$ cat src/rtl/fir41_pkg.sv
// rtl/fir41_pkg.sv - shared state type, default sizes and counter helper for the FIR41 DA sequencer
package fir41_pkg;
  localparam int NBITS_DEF  = 13;
  localparam int LAT_DP_DEF = 2;
  localparam int TAPS_DEF   = 41;
  localparam int DIN_W      = 12;
  localparam int DOUT_W     = 29;
  localparam int CNT_W      = 4;

  typedef enum logic [2:0] {
    ST_INIT,
    ST_IDLE,
    ST_CALC,
    ST_DRAIN,
    ST_HOLD
  } seq_state_t;

  // A phase of n cycles is counted as n-1 down to 0.
  function automatic logic [CNT_W-1:0] cnt_load(input int n);
    return CNT_W'(n - 1);
  endfunction
endpackage

$ cat src/rtl/fir41_seq_cnt.sv
// rtl/fir41_seq_cnt.sv - loadable down-counter with zero flag, shared by CALC and DRAIN
module fir41_seq_cnt #(
  parameter int W = 4
) (
  input  logic         clk,
  input  logic         rst_n,
  input  logic         load,
  input  logic [W-1:0] load_val,
  input  logic         en,
  output logic [W-1:0] cnt,
  output logic         zero
);
  always_ff @(posedge clk or negedge rst_n) begin
    if (!rst_n)
      cnt <= '0;
    else if (load)
      cnt <= load_val;
    else if (en && (cnt != '0))
      cnt <= cnt - 1'b1;
  end

  assign zero = (cnt == '0);
endmodule

$ cat src/rtl/fir41_da_seq.sv
// rtl/fir41_da_seq.sv - bit-serial DA FIR sequencer; FIR41_SEQ_BACK2BACK_EN lets HOLD accept the next sample directly
module fir41_da_seq
  import fir41_pkg::*;
#(
  parameter int NBITS  = NBITS_DEF,
  parameter int LAT_DP = LAT_DP_DEF,
  parameter int TAPS   = TAPS_DEF
) (
  input  logic             clk,
  input  logic             rst_n,
  input  logic             in_valid,
  output logic             in_ready,
  output logic             shift_en,
  output logic [CNT_W-1:0] bit_idx,
  output logic             acc_clr,
  output logic             acc_en,
  output logic             acc_sub,
  output logic             out_valid,
  input  logic             out_ready,
  output logic             primed,
  output logic             busy
);
  localparam int               FW       = $clog2(TAPS + 1);
  localparam logic [FW-1:0]    FILL_MAX = FW'(TAPS);
  localparam logic [CNT_W-1:0] LAST_BIT = cnt_load(NBITS);
  localparam logic [CNT_W-1:0] DRAIN_LD = cnt_load(LAT_DP);

  seq_state_t       state, state_nxt;
  logic [CNT_W-1:0] cnt, cnt_ld_val;
  logic             cnt_zero, cnt_ld, cnt_en, accept;
  logic [FW-1:0]    fill;

  assign accept   = in_valid & in_ready;
  assign shift_en = accept;

  // The counter runs LAST_BIT..0 in CALC, so bit_idx is its complement.
  assign cnt_ld     = accept | ((state == ST_CALC) & cnt_zero);
  assign cnt_ld_val = accept ? LAST_BIT : DRAIN_LD;
  assign cnt_en     = (state == ST_CALC) | (state == ST_DRAIN);

  fir41_seq_cnt #(.W(CNT_W)) u_cnt (
    .clk      (clk),
    .rst_n    (rst_n),
    .load     (cnt_ld),
    .load_val (cnt_ld_val),
    .en       (cnt_en),
    .cnt      (cnt),
    .zero     (cnt_zero)
  );

  always_ff @(posedge clk or negedge rst_n) begin
    if (!rst_n)
      state <= ST_INIT;
    else
      state <= state_nxt;
  end

  always_comb begin
    state_nxt = state;
    case (state)
      ST_INIT:  state_nxt = ST_IDLE;
      ST_IDLE:  if (accept) state_nxt = ST_CALC;
      ST_CALC:  if (cnt_zero) state_nxt = ST_DRAIN;
      ST_DRAIN: if (cnt_zero) state_nxt = ST_HOLD;
      ST_HOLD:  if (out_ready) state_nxt = accept ? ST_CALC : ST_IDLE;
      default:  state_nxt = ST_INIT;
    endcase
  end

  always_comb begin
    in_ready  = 1'b0;
    acc_en    = 1'b0;
    acc_clr   = 1'b0;
    acc_sub   = 1'b0;
    bit_idx   = '0;
    out_valid = 1'b0;
    busy      = (state != ST_INIT) && (state != ST_IDLE);
    case (state)
      ST_IDLE: in_ready = 1'b1;
      ST_CALC: begin
        acc_en  = 1'b1;
        bit_idx = LAST_BIT - cnt;
        acc_clr = (cnt == LAST_BIT);
        acc_sub = cnt_zero;
      end
      ST_HOLD: begin
        out_valid = 1'b1;
`ifdef FIR41_SEQ_BACK2BACK_EN
        in_ready  = out_ready;
`else
        in_ready  = 1'b0;
`endif
      end
      default: ;
    endcase
  end

  always_ff @(posedge clk or negedge rst_n) begin
    if (!rst_n)
      fill <= '0;
    else if (accept && (fill != FILL_MAX))
      fill <= fill + 1'b1;
  end

  assign primed = (fill == FILL_MAX);
endmodule

$ cat config.mk
export PLATFORM = asap7
export DESIGN_NAME = fir41_da_seq
export DESIGN_NICKNAME = d
export VERILOG_FILES = /design/src/rtl/fir41_pkg.sv /design/src/rtl/fir41_seq_cnt.sv /design/src/rtl/fir41_da_seq.sv
export SDC_FILE = /design/constraint.sdc
export NUM_CORES = 1
export LEC_CHECK = 0
export ABC_CLOCK_PERIOD_IN_PS = 850
export BUFFER_PORTS_ARGS = -buffer_cell BUFx2_ASAP7_75t_R
export CORE_AREA = 1 1 6.6 6.8
export CORNER = WC
export CTS_BUF_LIST = BUFx8_ASAP7_75t_R BUFx16f_ASAP7_75t_R
export CTS_CLUSTER_SIZE = 40
export DETAILED_ROUTE_END_ITERATION = 16
export DIE_AREA = 0 0 7.6 7.8
export PLACE_DENSITY = 0.65
export SYNTH_ARGS = -nofsm -noshare
export SYNTH_HDL_FRONTEND = slang
export SYNTH_SLANG_ARGS = --single-unit
$ cat constraint.sdc
# times in ps, capacitances in fF
create_clock -name clk -period 850 [get_ports clk]
set_input_delay 42.5 -clock clk [delete_from_list [all_inputs] [get_ports clk]]
set_output_delay 42.5 -clock clk [all_outputs]
set_load 2 [all_outputs]
Yosys cells after proc, flatten, opt, wreduce, memory -nomap -nowiden
Cells that the tools add are included. W data, S select, Z words.

Register bits after elaboration: 13. Latch bits: 0. RAM bits: 0. Bits in read-only memories: 0. Input bits: 4. Output and inout port bits: 12. Logic and storage cells: 46. Memories: 0.

Add/subtract/negate cells: 3. Multiply operators: 0. Div/mod/pow operators: 0. $lt $le $gt $ge: 0. Eq/ne operators: 12. Shifts and indexed selects: 0. Mux-type cells: 15. Bitwise operators: 4. Reductions and logical operators: 9.

Operators with widths (number): $mux W4 (4); $pmux W3 S5 (1); $mux W3 (4); $ne A2 B2 Y1 const B (4); $add A6 B1 Y6 const B (1); $eq A3 B2 Y1 const B (2); $eq A6 B6 Y1 const B (1); $ne A6 B6 Y1 const B (1); $mux W1 (5); $eq A4 B4 Y1 const B (1); $logic_not A4 Y1 (1); $reduce_and A4 Y1 (1); $reduce_bool A4 Y1 (1); $sub A4 B1 Y4 const B (1); $sub A4 B4 Y4 const A (1); $eq A3 B1 Y1 const B (1); $eq A3 B3 Y1 const B (1); $logic_and A1 B1 Y1 (3); $logic_not A3 Y1 (1); $ne A3 B1 Y1 const B (1); $reduce_bool A3 Y1 (1); $and A1 B1 Y1 (2); $mux W2 (1); $or A1 B1 Y1 (2); $reduce_bool A2 Y1 (1).

Depth between registers and ports, before layout
Gate-level depths: netlist of the first run.

Word-level depth: 6. Gate-level depth with buffers: 7. Depth with buffers taken out: 5.

Hierarchy
A second synthesis of the first run with hierarchy kept.

Cells, all modules: 96. Area total of the unflattened synthesis: 12.947 sq um.

Modules (own cells, without submodules): fir41_da_seq (instances 1, cells an instance 67, area each 8.996 sq um, sequential area each 3.412 sq um); fir41_seq_cnt (instances 1, cells an instance 29, area each 3.951 sq um, sequential area each 1.516 sq um).

Worst setup path after synthesis of the first run
OpenSTA, ideal clock, no wires.

Path kind: reg-to-output. From: register state[1]. To: output acc_clr. Data arrival time: 313.4 ps. Setup slack: 494.1 ps. Cell stages (with the launch flop): 6. Path buffers: 2. Cell sequence: DFFASRHQNx1 > BUFx6f > INVx1 > AND3x1 > BUFx3 > AND5x1.

Cells in the longest elaborated chain, start to end: 2.

Ends and longest elaborated chain: start, declared (line fir41_da_seq.sv:28) `seq_state_t state, state_nxt;`; start signal, assigned (line fir41_da_seq.sv:55) `state <= state_nxt;`; $eq A3 B2 Y1 (line fir41_da_seq.sv:78) `case (state)`; $mux W1 (line fir41_da_seq.sv:78); end, declared (line fir41_da_seq.sv:15) `output logic acc_clr,`.

Every way passes these cells.

Worst setup path in the final report of the first run
Ends and elaborated chain as after synthesis.

==> impl_metrics.py, run 1 <==
metrics = {
    "run_status": {
        "outcome": "finished clean",
    },
    "clock_network": {
        "h-tree-depth": 1,
        "cts_buffers": 3,
        "hold_buffers": 1,
        "cts_resized": 0,
        "clkTransAtPathRegs_ps": 19,
        "cts_setup_buffers": 0,
        "cts_buffer_depth": 2,
        "cts-root-buf": "BUFx8",
        "cts_tree": "done",
        "clock-sinks": 13,
        "insertion_delay_ps": 61,
    },
    "timing": {
        "fin_worst_skew_ps": 1.74,
        "slew_viol_final": 0,
        "hold_ws_ps": 8.35,
        "fin_crit_ps": 489,
        "tns_ps": 0,
        "rsz0062_at_grt": "no",
        "finalSetupViolations": 0,
        "finalHoldViolCount": 0,
        "worst_pin_slew_ps": 122,
        "max_freq_mhz": 2050,
        "fin_crit_sh": 0.575,
        "max_slew_margin": 0.619,
    },
    "yosys": {
        "ys_top_cells_by_area": "DFFASRHQNx1, XOR2x2, OA21x2",
        "synth-async-reset-ratio": 1.00,
        "yosys_most_used_dff": "DFFASRHQNx1",
        "ys_ff_latch": 13,
        "syn_inst": 88,
        "synth_cell_types": 28,
        "synthTopCellsByCount": "DFFASRHQNx1, INVx1, AND3x1, OA21x2",
        "synth_most_common_cell": "DFFASRHQNx1",
        "synth_top_area_cell": "DFFASRHQNx1",
        "yosys_warnings": 1,
        "postSynthAreaPerCell_um2": 0.140,
        "syn_area_um2": 12.3,
        "ys_seq_area_frac": 0.400,
        "synth_top_area_frac": 0.400,
    },
    "floorplanning": {
        "die_h_um": 7.80,
        "initial_core_util": 0.391,
        "core_area_um2": 31.5,
        "ios": 16,
        "rows": 21,
        "dieArea_um2": 59.3,
        "die_w_um": 7.60,
    },
    "detailed_routing": {
        "ant_nets": 0,
        "num_vias": 838,
        "wl_m2_um": 72,
        "drt_pass1_iterations": 2,
        "remaining_drc_errors": 0,
        "drt_iter0_drc": 12,
        "m3_wirelength_um": 101,
        "m4_wirelength_um": 9,
        "wl_per_cell_um": 1.27,
        "wl_um": 196,
        "vias_per_cell": 5.44,
    },
    "finish": {
        "final_layout_size_suffix_gt1_frac": 0.366,
        "postLayoutCoreUtil": 0.473,
        "antenna_cells": 0,
        "layout.nets": 117,
        "finalInstanceArea_um2": 14.9,
        "syn2layout_area_growth_pct": 20.9,
    },
    "power_and_ir_drop": {
        "powerDensity_nw_per_um2": 6720,
        "power.leakage_nw": 141,
        "comb_power_share": 0.502,
        "switching_share": 0.377,
        "p_seq_frac": 0.352,
        "power.total_w": 0.000100,
        "intPower_w": 0.0000622,
        "ir_drop_v": 0.00262,
        "p_sw_w": 0.0000378,
        "p_clk_frac": 0.146,
    },
    "setup_path": {
        "arrival_ps": 446,
        "crit_type": "reg -> out",
        "slowest_delay_ps": 135,
        "startpoint_type": "flop",
        "crit_required_ps": 808,
        "cp_cell_sequence": "INVx1 > AND3x1 > AND5x1 > BUFx2",
        "crit_family": "simple AND/OR/NAND/NOR gates",
        "crit_path_start": "state[1]",
        "r2r-start": "state[2]",
        "crit_fanout": 9,
        "critPathBufInv": 2,
        "cp-end-kind": "output pin",
        "cp_slowest_cell": "DFFASRHQNx1",
    },
    "placed_design": {
        "port_buffers": 15,
        "place_area_um2": 14.3,
        "hpwl_um": 154,
        "place_congestion": 0.485,
    },
    "grt": {
        "grt_max_degree": 14,
        "grt_pass1_vias": 792,
        "grt_usage": 0.0433,
        "use_m4": 0.0138,
        "grt_overflow": 0,
        "use_m3": 0.0885,
        "grt_pass1_wl_um": 334,
        "busiest_layer": "M3",
        "grtUsagem2": 0.0859,
    },
    "worst_hold_path": {
        "holdCritPathClass": "in -> async",
    },
    "job": {
        "cap_viol_max_count": 0,
    },
}
-- cell type report --
type,instances,area [um^2]
Clock buffer,3,0.525
Clock inverter,1,0.0583
Fill cell,179,16.6
Inverter,11,0.510
Multi-Input combinational cell,55,5.93
Sequential cell,13,4.93
Tap cell,42,1.22
Tie cell,13,0.569
Timing Repair Buffer,16,1.17
-- flip-flops by register name, indices dropped and copies added, names as in the netlist --
name / count
u_cnt.cnt: 4
state: 3
fill: 6
-- cells in the final DEF, fill, tap and decap left out --
master       synthesis  routed
AND2x2               5       5
AND3x1               6       6
AND4x1               1       1
AND5x1               2       2
AO21x1               4       4
AO221x1              1       1
AO32x1               1       1
BUFx2                1      16
BUFx8                0       3
DFFASRHQNx1         13      13
INVx1               10      10
INVx2                0       1
INVx3                1       1
NAND2x1              5       5
NAND3x1              2       2
NOR2x1               2       2
NOR3x1               1       1
OA21x2               6       6
OAI21x1              2       2
OR2x2                1       1
OR3x1                5       5
OR3x2                1       1
OR4x1                2       2
OR4x2                1       1
TIEHIx1              1      13
XNOR2x1              1       1
XNOR2x2              1       1
XOR2x2               5       5
-- power groups by stage --
stage	logic [W]	clock network, W	registers, W
4_1_cts	0.0000507	0.0000149	0.0000353
3_5_place_dp	0.0000504	0	0.0000356
6_report	0.0000502	0.0000146	0.0000353
5_1_grt	0.0000530	0.0000153	0.0000359
2_1_floorplan	0.0000535	0	0.0000306
3_3_place_gp	0.0000502	0	0.0000353
-- worst reg2reg max path: stages (launching register included) --
cell and delay (ps):
DFFASRHQNx1 125, INVx1 46, OR3x2 79, OR4x1 69
XOR2x2 53
-- through the flow --
step                instances  setup WS [ps]
floorplan                 100            494
global placement          149            442
detailed placement        149            431
CTS                       154            363
global route              154            350
finish                    154            361
-- cell families after synthesis --
family,Yosys count,share of synthesized area
AO/OA/AOI/OAI,14,0.118
XOR/XNOR,7,0.0922
buffers and inverters,19,0.116
flip-flops,13,0.400
other,1,0.00355
AND/OR/NAND/NOR,34,0.271
-- per-layer routing --
metal | up-vias | part of all wire
M7 | - | 0
M1 | 323 | -
M2 | 466 | 0.37
M5 | 0 | 0.066
M6 | 0 | 0
M4 | 16 | 0.046
M3 | 33 | 0.52
-- final timing paths --
| check | endpoint | slack, ps | cells past startpoint |
|---|---|---|---|
| setup / recovery | acc_clr | 361 | 4 |
| hold / removal | fill[5] | 8 | 2 |
| setup reg to reg | fill[3] | 449 | 4 |
| hold reg to reg | u_cnt.cnt[3] | 106 | 2 |
| max in group asynchronous | fill[3] | 818 | 2 |
| min in group clk | state[2] | 22 | 3 |
No activity file was read; power rests on OpenSTA's default activity.
==> run 2: changes to the inputs <==
- ABC_CLOCK_PERIOD_IN_PS: 850 -> 460
- clock period: 850 -> 460 ps (I/O delays scaled with it)
==> run 2 against run 1 <==
  * Core utilization is 1.2 points higher
  * Worst hold slack worse by 7.1 ps
  * Final area is 2.4% higher
  * Critical path depth is 1 higher
  * First-iteration DRC count is 130% higher
  * Register-to-register slack worse by 360 ps
  * Wire length is 3.6% higher
  * Critical path type unchanged
  * Largest cell class unchanged
  * Via count is 1.3% higher
  * Count of clock-buffer cells in the layout stayed put
  * Die area stayed put
  * Global-route usage hardly changed
==> impl_metrics.py, run 2 (same netlist as run 1, synthesis figures left out) <==
metrics = {
    "power_and_ir_drop": {
        "switching_share": 0.376,
        "power.leakage_nw": 147,
        "p_sw_w": 0.0000708,
        "comb_power_share": 0.538,
        "powerDensity_nw_per_um2": 12300,
        "ir_drop_v": 0.00485,
        "intPower_w": 0.000118,
        "p_seq_frac": 0.318,
        "p_clk_frac": 0.144,
        "power.total_w": 0.000188,
    },
    "timing": {
        "tns_ps": 0,
        "fin_crit_ps": 423,
        "worst_pin_slew_ps": 102,
        "rsz0062_at_grt": "no",
        "finalHoldViolCount": 0,
        "fin_crit_sh": 0.920,
        "max_slew_margin": 0.680,
        "max_freq_mhz": 2360,
        "fin_worst_skew_ps": 2.03,
        "finalSetupViolations": 0,
        "slew_viol_final": 0,
        "hold_ws_ps": 1.24,
    },
    "finish": {
        "antenna_cells": 0,
        "final_cell_mix": "BUFx2, DFFASRHQNx1, TIEHIx1, INVx1",
        "layout.nets": 122,
        "postLayoutCoreUtil": 0.485,
        "max_flop_register": "fill",
        "finalNonFillerCells": 159,
        "syn2layout_area_growth_pct": 23.9,
        "final_layout_size_suffix_gt1_frac": 0.393,
        "final_common_cell": "BUFx2",
        "reg_top3": "fill (6), u_cnt.cnt (4), state (3)",
        "largest_register_ffs": 6,
    },
    "run_status": {
        "outcome": "finished clean",
    },
    "grt": {
        "grt_overflow": 0,
        "grt_usage": 0.0435,
        "grt_max_degree": 14,
        "grt_pass1_vias": 790,
        "grt_pass1_wl_um": 335,
    },
    "setup_path": {
        "crit_required_ps": 437,
        "cp-end-kind": "output pin",
        "critPathBufInv": 3,
        "crit_type": "reg -> out",
        "cp_common_cell": "BUFx2",
        "cp_cell_sequence": "BUFx2 > INVx1 > AND3x1 > AND5x1 > BUFx2",
        "startpoint_type": "flop",
        "crit_fanout": 8,
        "crit_family": "simple AND/OR/NAND/NOR gates",
        "cp_slowest_cell": "DFFASRHQNx1",
        "slowest_delay_ps": 96,
        "regToRegSetupSlack_ps": 89,
        "arrival_ps": 400,
    },
    "clock_network": {
        "h-tree-depth": 1,
        "cts-root-buf": "BUFx8",
        "cts_buffers": 3,
        "clock-sinks": 13,
        "insertion_delay_ps": 61,
        "cts_tree": "done",
        "cts_resized": 0,
        "cts_buffer_depth": 2,
        "clkTransAtPathRegs_ps": 19,
        "cts_setup_buffers": 0,
    },
    "floorplanning": {
        "ios": 16,
        "initial_core_util": 0.391,
        "dieArea_um2": 59.3,
        "rows": 21,
        "core_area_um2": 31.5,
        "die_h_um": 7.80,
        "die_w_um": 7.60,
    },
    "detailed_routing": {
        "drt_pass1_iterations": 2,
        "vias_per_cell": 5.34,
        "wl_per_cell_um": 1.28,
        "wl_um": 203,
        "ant_nets": 0,
        "remaining_drc_errors": 0,
        "num_vias": 849,
        "drt_iter0_drc": 28,
    },
    "placed_design": {
        "port_buffers": 15,
        "placed_cells": 153,
        "place_congestion": 0.474,
        "hpwl_um": 157,
    },
    "worst_hold_path": {
        "holdCritPathClass": "in -> reg",
    },
    "job": {
        "cap_viol_max_count": 0,
    },
}
## run 2: cell types whose count changed in the layout (fill, tap and decap cells not counted), sizes merged
cell / previous run / this run
BUF: 19 / 24
## run 2: worst reg2reg max path, stage delays in order, from the launching register on
cell and delay [ps]:
DFFASRHQNx1 124, AND4x1 102, OR4x2 52, XNOR2x1 32
OA21x2 35
## run 2: path summary, 6_finish.rpt
kind | endpoint | depth (start not counted) | start
max in group asynchronous | state[0] | 3 | rst_n
setup / recovery | acc_clr | 5 | state[1]
hold / removal | state[0] | 2 | out_ready
setup reg to reg | u_cnt.cnt[1] | 4 | u_cnt.cnt[0]
min in group asynchronous | u_cnt.cnt[2] | 3 | rst_n
hold reg to reg | u_cnt.cnt[3] | 2 | u_cnt.cnt[3]
## run 2: what timing repair did
item,CTS,global route
endpoints found under the hold margin,13,0
hold buffers,2,0
endpoints found under the setup margin,0,0
## run 2: power by group through the flow
| stage | logic [W] | registers, W | clock network, W |
|---|---|---|---|
| 2_1_floorplan | 0.0000988 | 0.0000564 | 0 |
| 3_3_place_gp | 0.000101 | 0.0000600 | 0 |
| 3_5_place_dp | 0.000101 | 0.0000605 | 0 |
| 4_1_cts | 0.000102 | 0.0000601 | 0.0000274 |
| 5_1_grt | 0.000107 | 0.0000613 | 0.0000281 |
| 6_report | 0.000101 | 0.0000600 | 0.0000271 |
## run 2: metal layers
layer  vias up  share of wire  track usage  routed length (um)
M5           0          0.054       0.0204                  11
M6           0              0            0                   0
M2         467           0.36       0.0896                  74
M1         334              -            -                   -
M3          32           0.53       0.0902                 108
M4          16          0.044       0.0131                   9
M7           -              0            0                   0
## run 2: final cells by class
type,count,area (um^2)
fillers,184,16.3
multi-input cells,55,5.93
flip-flops and latches,13,4.93
repair buffers,21,1.53
well taps,42,1.22
tie cells,13,0.569
clock buffers,3,0.525
inverters,11,0.510
clock inverters,1,0.0583
## run 2: per-stage QoR
step	setup slack [ps]	cell area (um^2)
floorplan	108	12.9
global placement	97.1	14.6
detailed placement	91.4	14.6
CTS	35.4	15.3
global route	23.7	15.3
finish	36.9	15.3
==> run 3: changes to the inputs <==
- CORE_AREA: 1 1 6.6 6.8 -> 1 1 6.1 7.5
- DIE_AREA: 0 0 7.6 7.8 -> 0 0 7.1 8.5
- PLACE_DENSITY: 0.65 -> 0.63
==> run 3 against run 2 <==
  * Wire length decreased by 2.5%
  * Critical path depth unchanged
  * Final area increased by 0.67%
  * Highest routed layer unchanged
==> impl_metrics.py, run 3 (same netlist as run 1, synthesis figures left out) <==
metrics = {
    "run_status": {
        "outcome": "finished clean",
    },
    "job": {
        "cap_viol_max_count": 0,
    },
    "floorplanning": {
        "rows": 23,
        "ios": 16,
        "dieArea_um2": 60.4,
        "initial_core_util": 0.396,
        "die_w_um": 7.10,
        "core_area_um2": 31.2,
        "die_h_um": 8.50,
    },
    "timing": {
        "slew_viol_final": 0,
        "tns_ps": 0,
        "fin_crit_ps": 427,
        "hold_ws_ps": 1.67,
        "fin_ws_ps": 33.0,
        "max_slew_margin": 0.683,
        "fin_crit_sh": 0.928,
        "rsz0062_at_grt": "no",
        "finalSetupViolations": 0,
        "max_freq_mhz": 2340,
        "worst_pin_slew_ps": 101,
        "fin_worst_skew_ps": 1.49,
        "finalHoldViolCount": 0,
    },
    "placed_design": {
        "pre_cts_ws_ps": 93.1,
        "port_buffers": 15,
        "place_area_um2": 14.7,
        "place_congestion": 0.491,
        "hpwl_um": 161,
    },
    "setup_path": {
        "startpoint_type": "flop",
        "cp-end-kind": "output pin",
        "arrival_ps": 404,
        "crit_type": "reg -> out",
        "crit_fanout": 8,
        "crit_required_ps": 437,
    },
    "finish": {
        "antenna_cells": 0,
        "max_flop_register": "fill",
        "nFillCells": 163,
        "final_common_cell": "BUFx2",
        "final_cell_mix": "BUFx2, DFFASRHQNx1, TIEHIx1, INVx1",
        "regArea_um2": 4.93,
        "layout.nets": 122,
        "multi_input_area_um2": 5.93,
        "largest_register_ffs": 6,
        "final_layout_size_suffix_gt1_frac": 0.385,
        "reg_top3": "fill (6), u_cnt.cnt (4), state (3)",
        "syn2layout_area_growth_pct": 24.7,
        "finalInstanceArea_um2": 15.4,
    },
    "detailed_routing": {
        "remaining_drc_errors": 0,
        "wl_m2_um": 76,
        "m3_wirelength_um": 99,
        "vias_per_cell": 5.18,
        "m4_wirelength_um": 15,
        "wl_per_cell_um": 1.21,
        "num_vias": 844,
        "drt_iter0_drc": 13,
        "drt_pass1_iterations": 2,
        "ant_nets": 0,
        "wl_um": 198,
    },
    "clock_network": {
        "cts-root-buf": "BUFx8",
        "cts_buffer_depth": 2,
        "h-tree-depth": 1,
        "cts_tree": "done",
        "cts_buffers": 3,
        "insertion_delay_ps": 61,
        "clock-sinks": 13,
        "clkTransAtPathRegs_ps": 18,
    },
    "grt": {
        "grtUsagem2": 0.0952,
        "grt_max_degree": 14,
        "busiest_layer": "M2",
        "use_m4": 0.0209,
        "grt_pass1_wl_um": 345,
        "grt_pass1_vias": 798,
        "use_m3": 0.0896,
        "grt_overflow": 0,
        "grt_usage": 0.0464,
    },
    "power_and_ir_drop": {
        "power.leakage_nw": 146,
        "powerDensity_nw_per_um2": 12200,
        "intPower_w": 0.000117,
        "power.total_w": 0.000188,
        "p_sw_w": 0.0000702,
        "switching_share": 0.374,
        "comb_power_share": 0.540,
        "ir_drop_v": 0.00548,
        "p_clk_frac": 0.141,
        "p_seq_frac": 0.319,
    },
    "worst_hold_path": {
        "holdCritPathClass": "in -> reg",
    },
}
## run 3: cell types whose count changed in the layout (fill, tap and decap cells not counted)
cell | previous run | this run
INVx2 | 1 | 0
INVx1 | 10 | 11
## run 3: metrics by stage
stage          utilization  std cells
6_report             0.493        163
5_1_grt              0.493        163
4_1_cts              0.493        163
3_5_place_dp         0.470        157
3_3_place_gp         0.470        157
2_1_floorplan            -        100
## run 3: metal layers
layer | vias to the layer above | share of wire
M1 | 334 | -
M2 | 463 | 0.38
M3 | 35 | 0.50
M4 | 12 | 0.076
M5 | 0 | 0.035
M6 | 0 | 0
M7 | - | 0
## run 3: worst paths after layout
| path | start | end | slack, ps | cells past startpoint |
|---|---|---|---|---|
| worst min-delay path | out_ready | state[2] | 2 | 3 |
| worst max register to register | u_cnt.cnt[0] | state[0] | 91 | 4 |
| max in group asynchronous | rst_n | fill[3] | 425 | 3 |
| min in group asynchronous | rst_n | state[1] | 12 | 3 |
| worst max-delay path | state[1] | acc_clr | 33 | 5 |
| worst min register to register | u_cnt.cnt[3] | u_cnt.cnt[3] | 108 | 2 |
## run 3: what timing repair did
item	CTS	global route
gates resized for setup	0	0
setup buffers	0	0
hold buffers	2	0
endpoints found under the hold margin	13	0
## run 3: power groups by stage
stage | registers, W | logic [W] | clock network [W]
floorplan | 0.0000564 | 0.0000988 | 0
global placement | 0.0000600 | 0.000101 | 0
detailed placement | 0.0000605 | 0.000102 | 0
CTS | 0.0000600 | 0.000102 | 0.0000266
global route | 0.0000613 | 0.000107 | 0.0000280
finish | 0.0000599 | 0.000101 | 0.0000265
## run 3: area by class of cell
type / instances / share of cell area
Clock inverter: 1 / 0.00284
Clock buffer: 3 / 0.0341
Sequential cell: 13 / 0.320
Timing Repair Buffer: 21 / 0.0995
Multi-Input combinational cell: 55 / 0.386
Tap cell: 46 / 0.0872
Inverter: 11 / 0.0332
Tie cell: 13 / 0.0370
## run 3: critical path: stages (launching register included)
cell         delay, ps
DFFASRHQNx1         99
BUFx2               56
INVx1               23
AND3x1              61
AND5x1              68
BUFx2               34
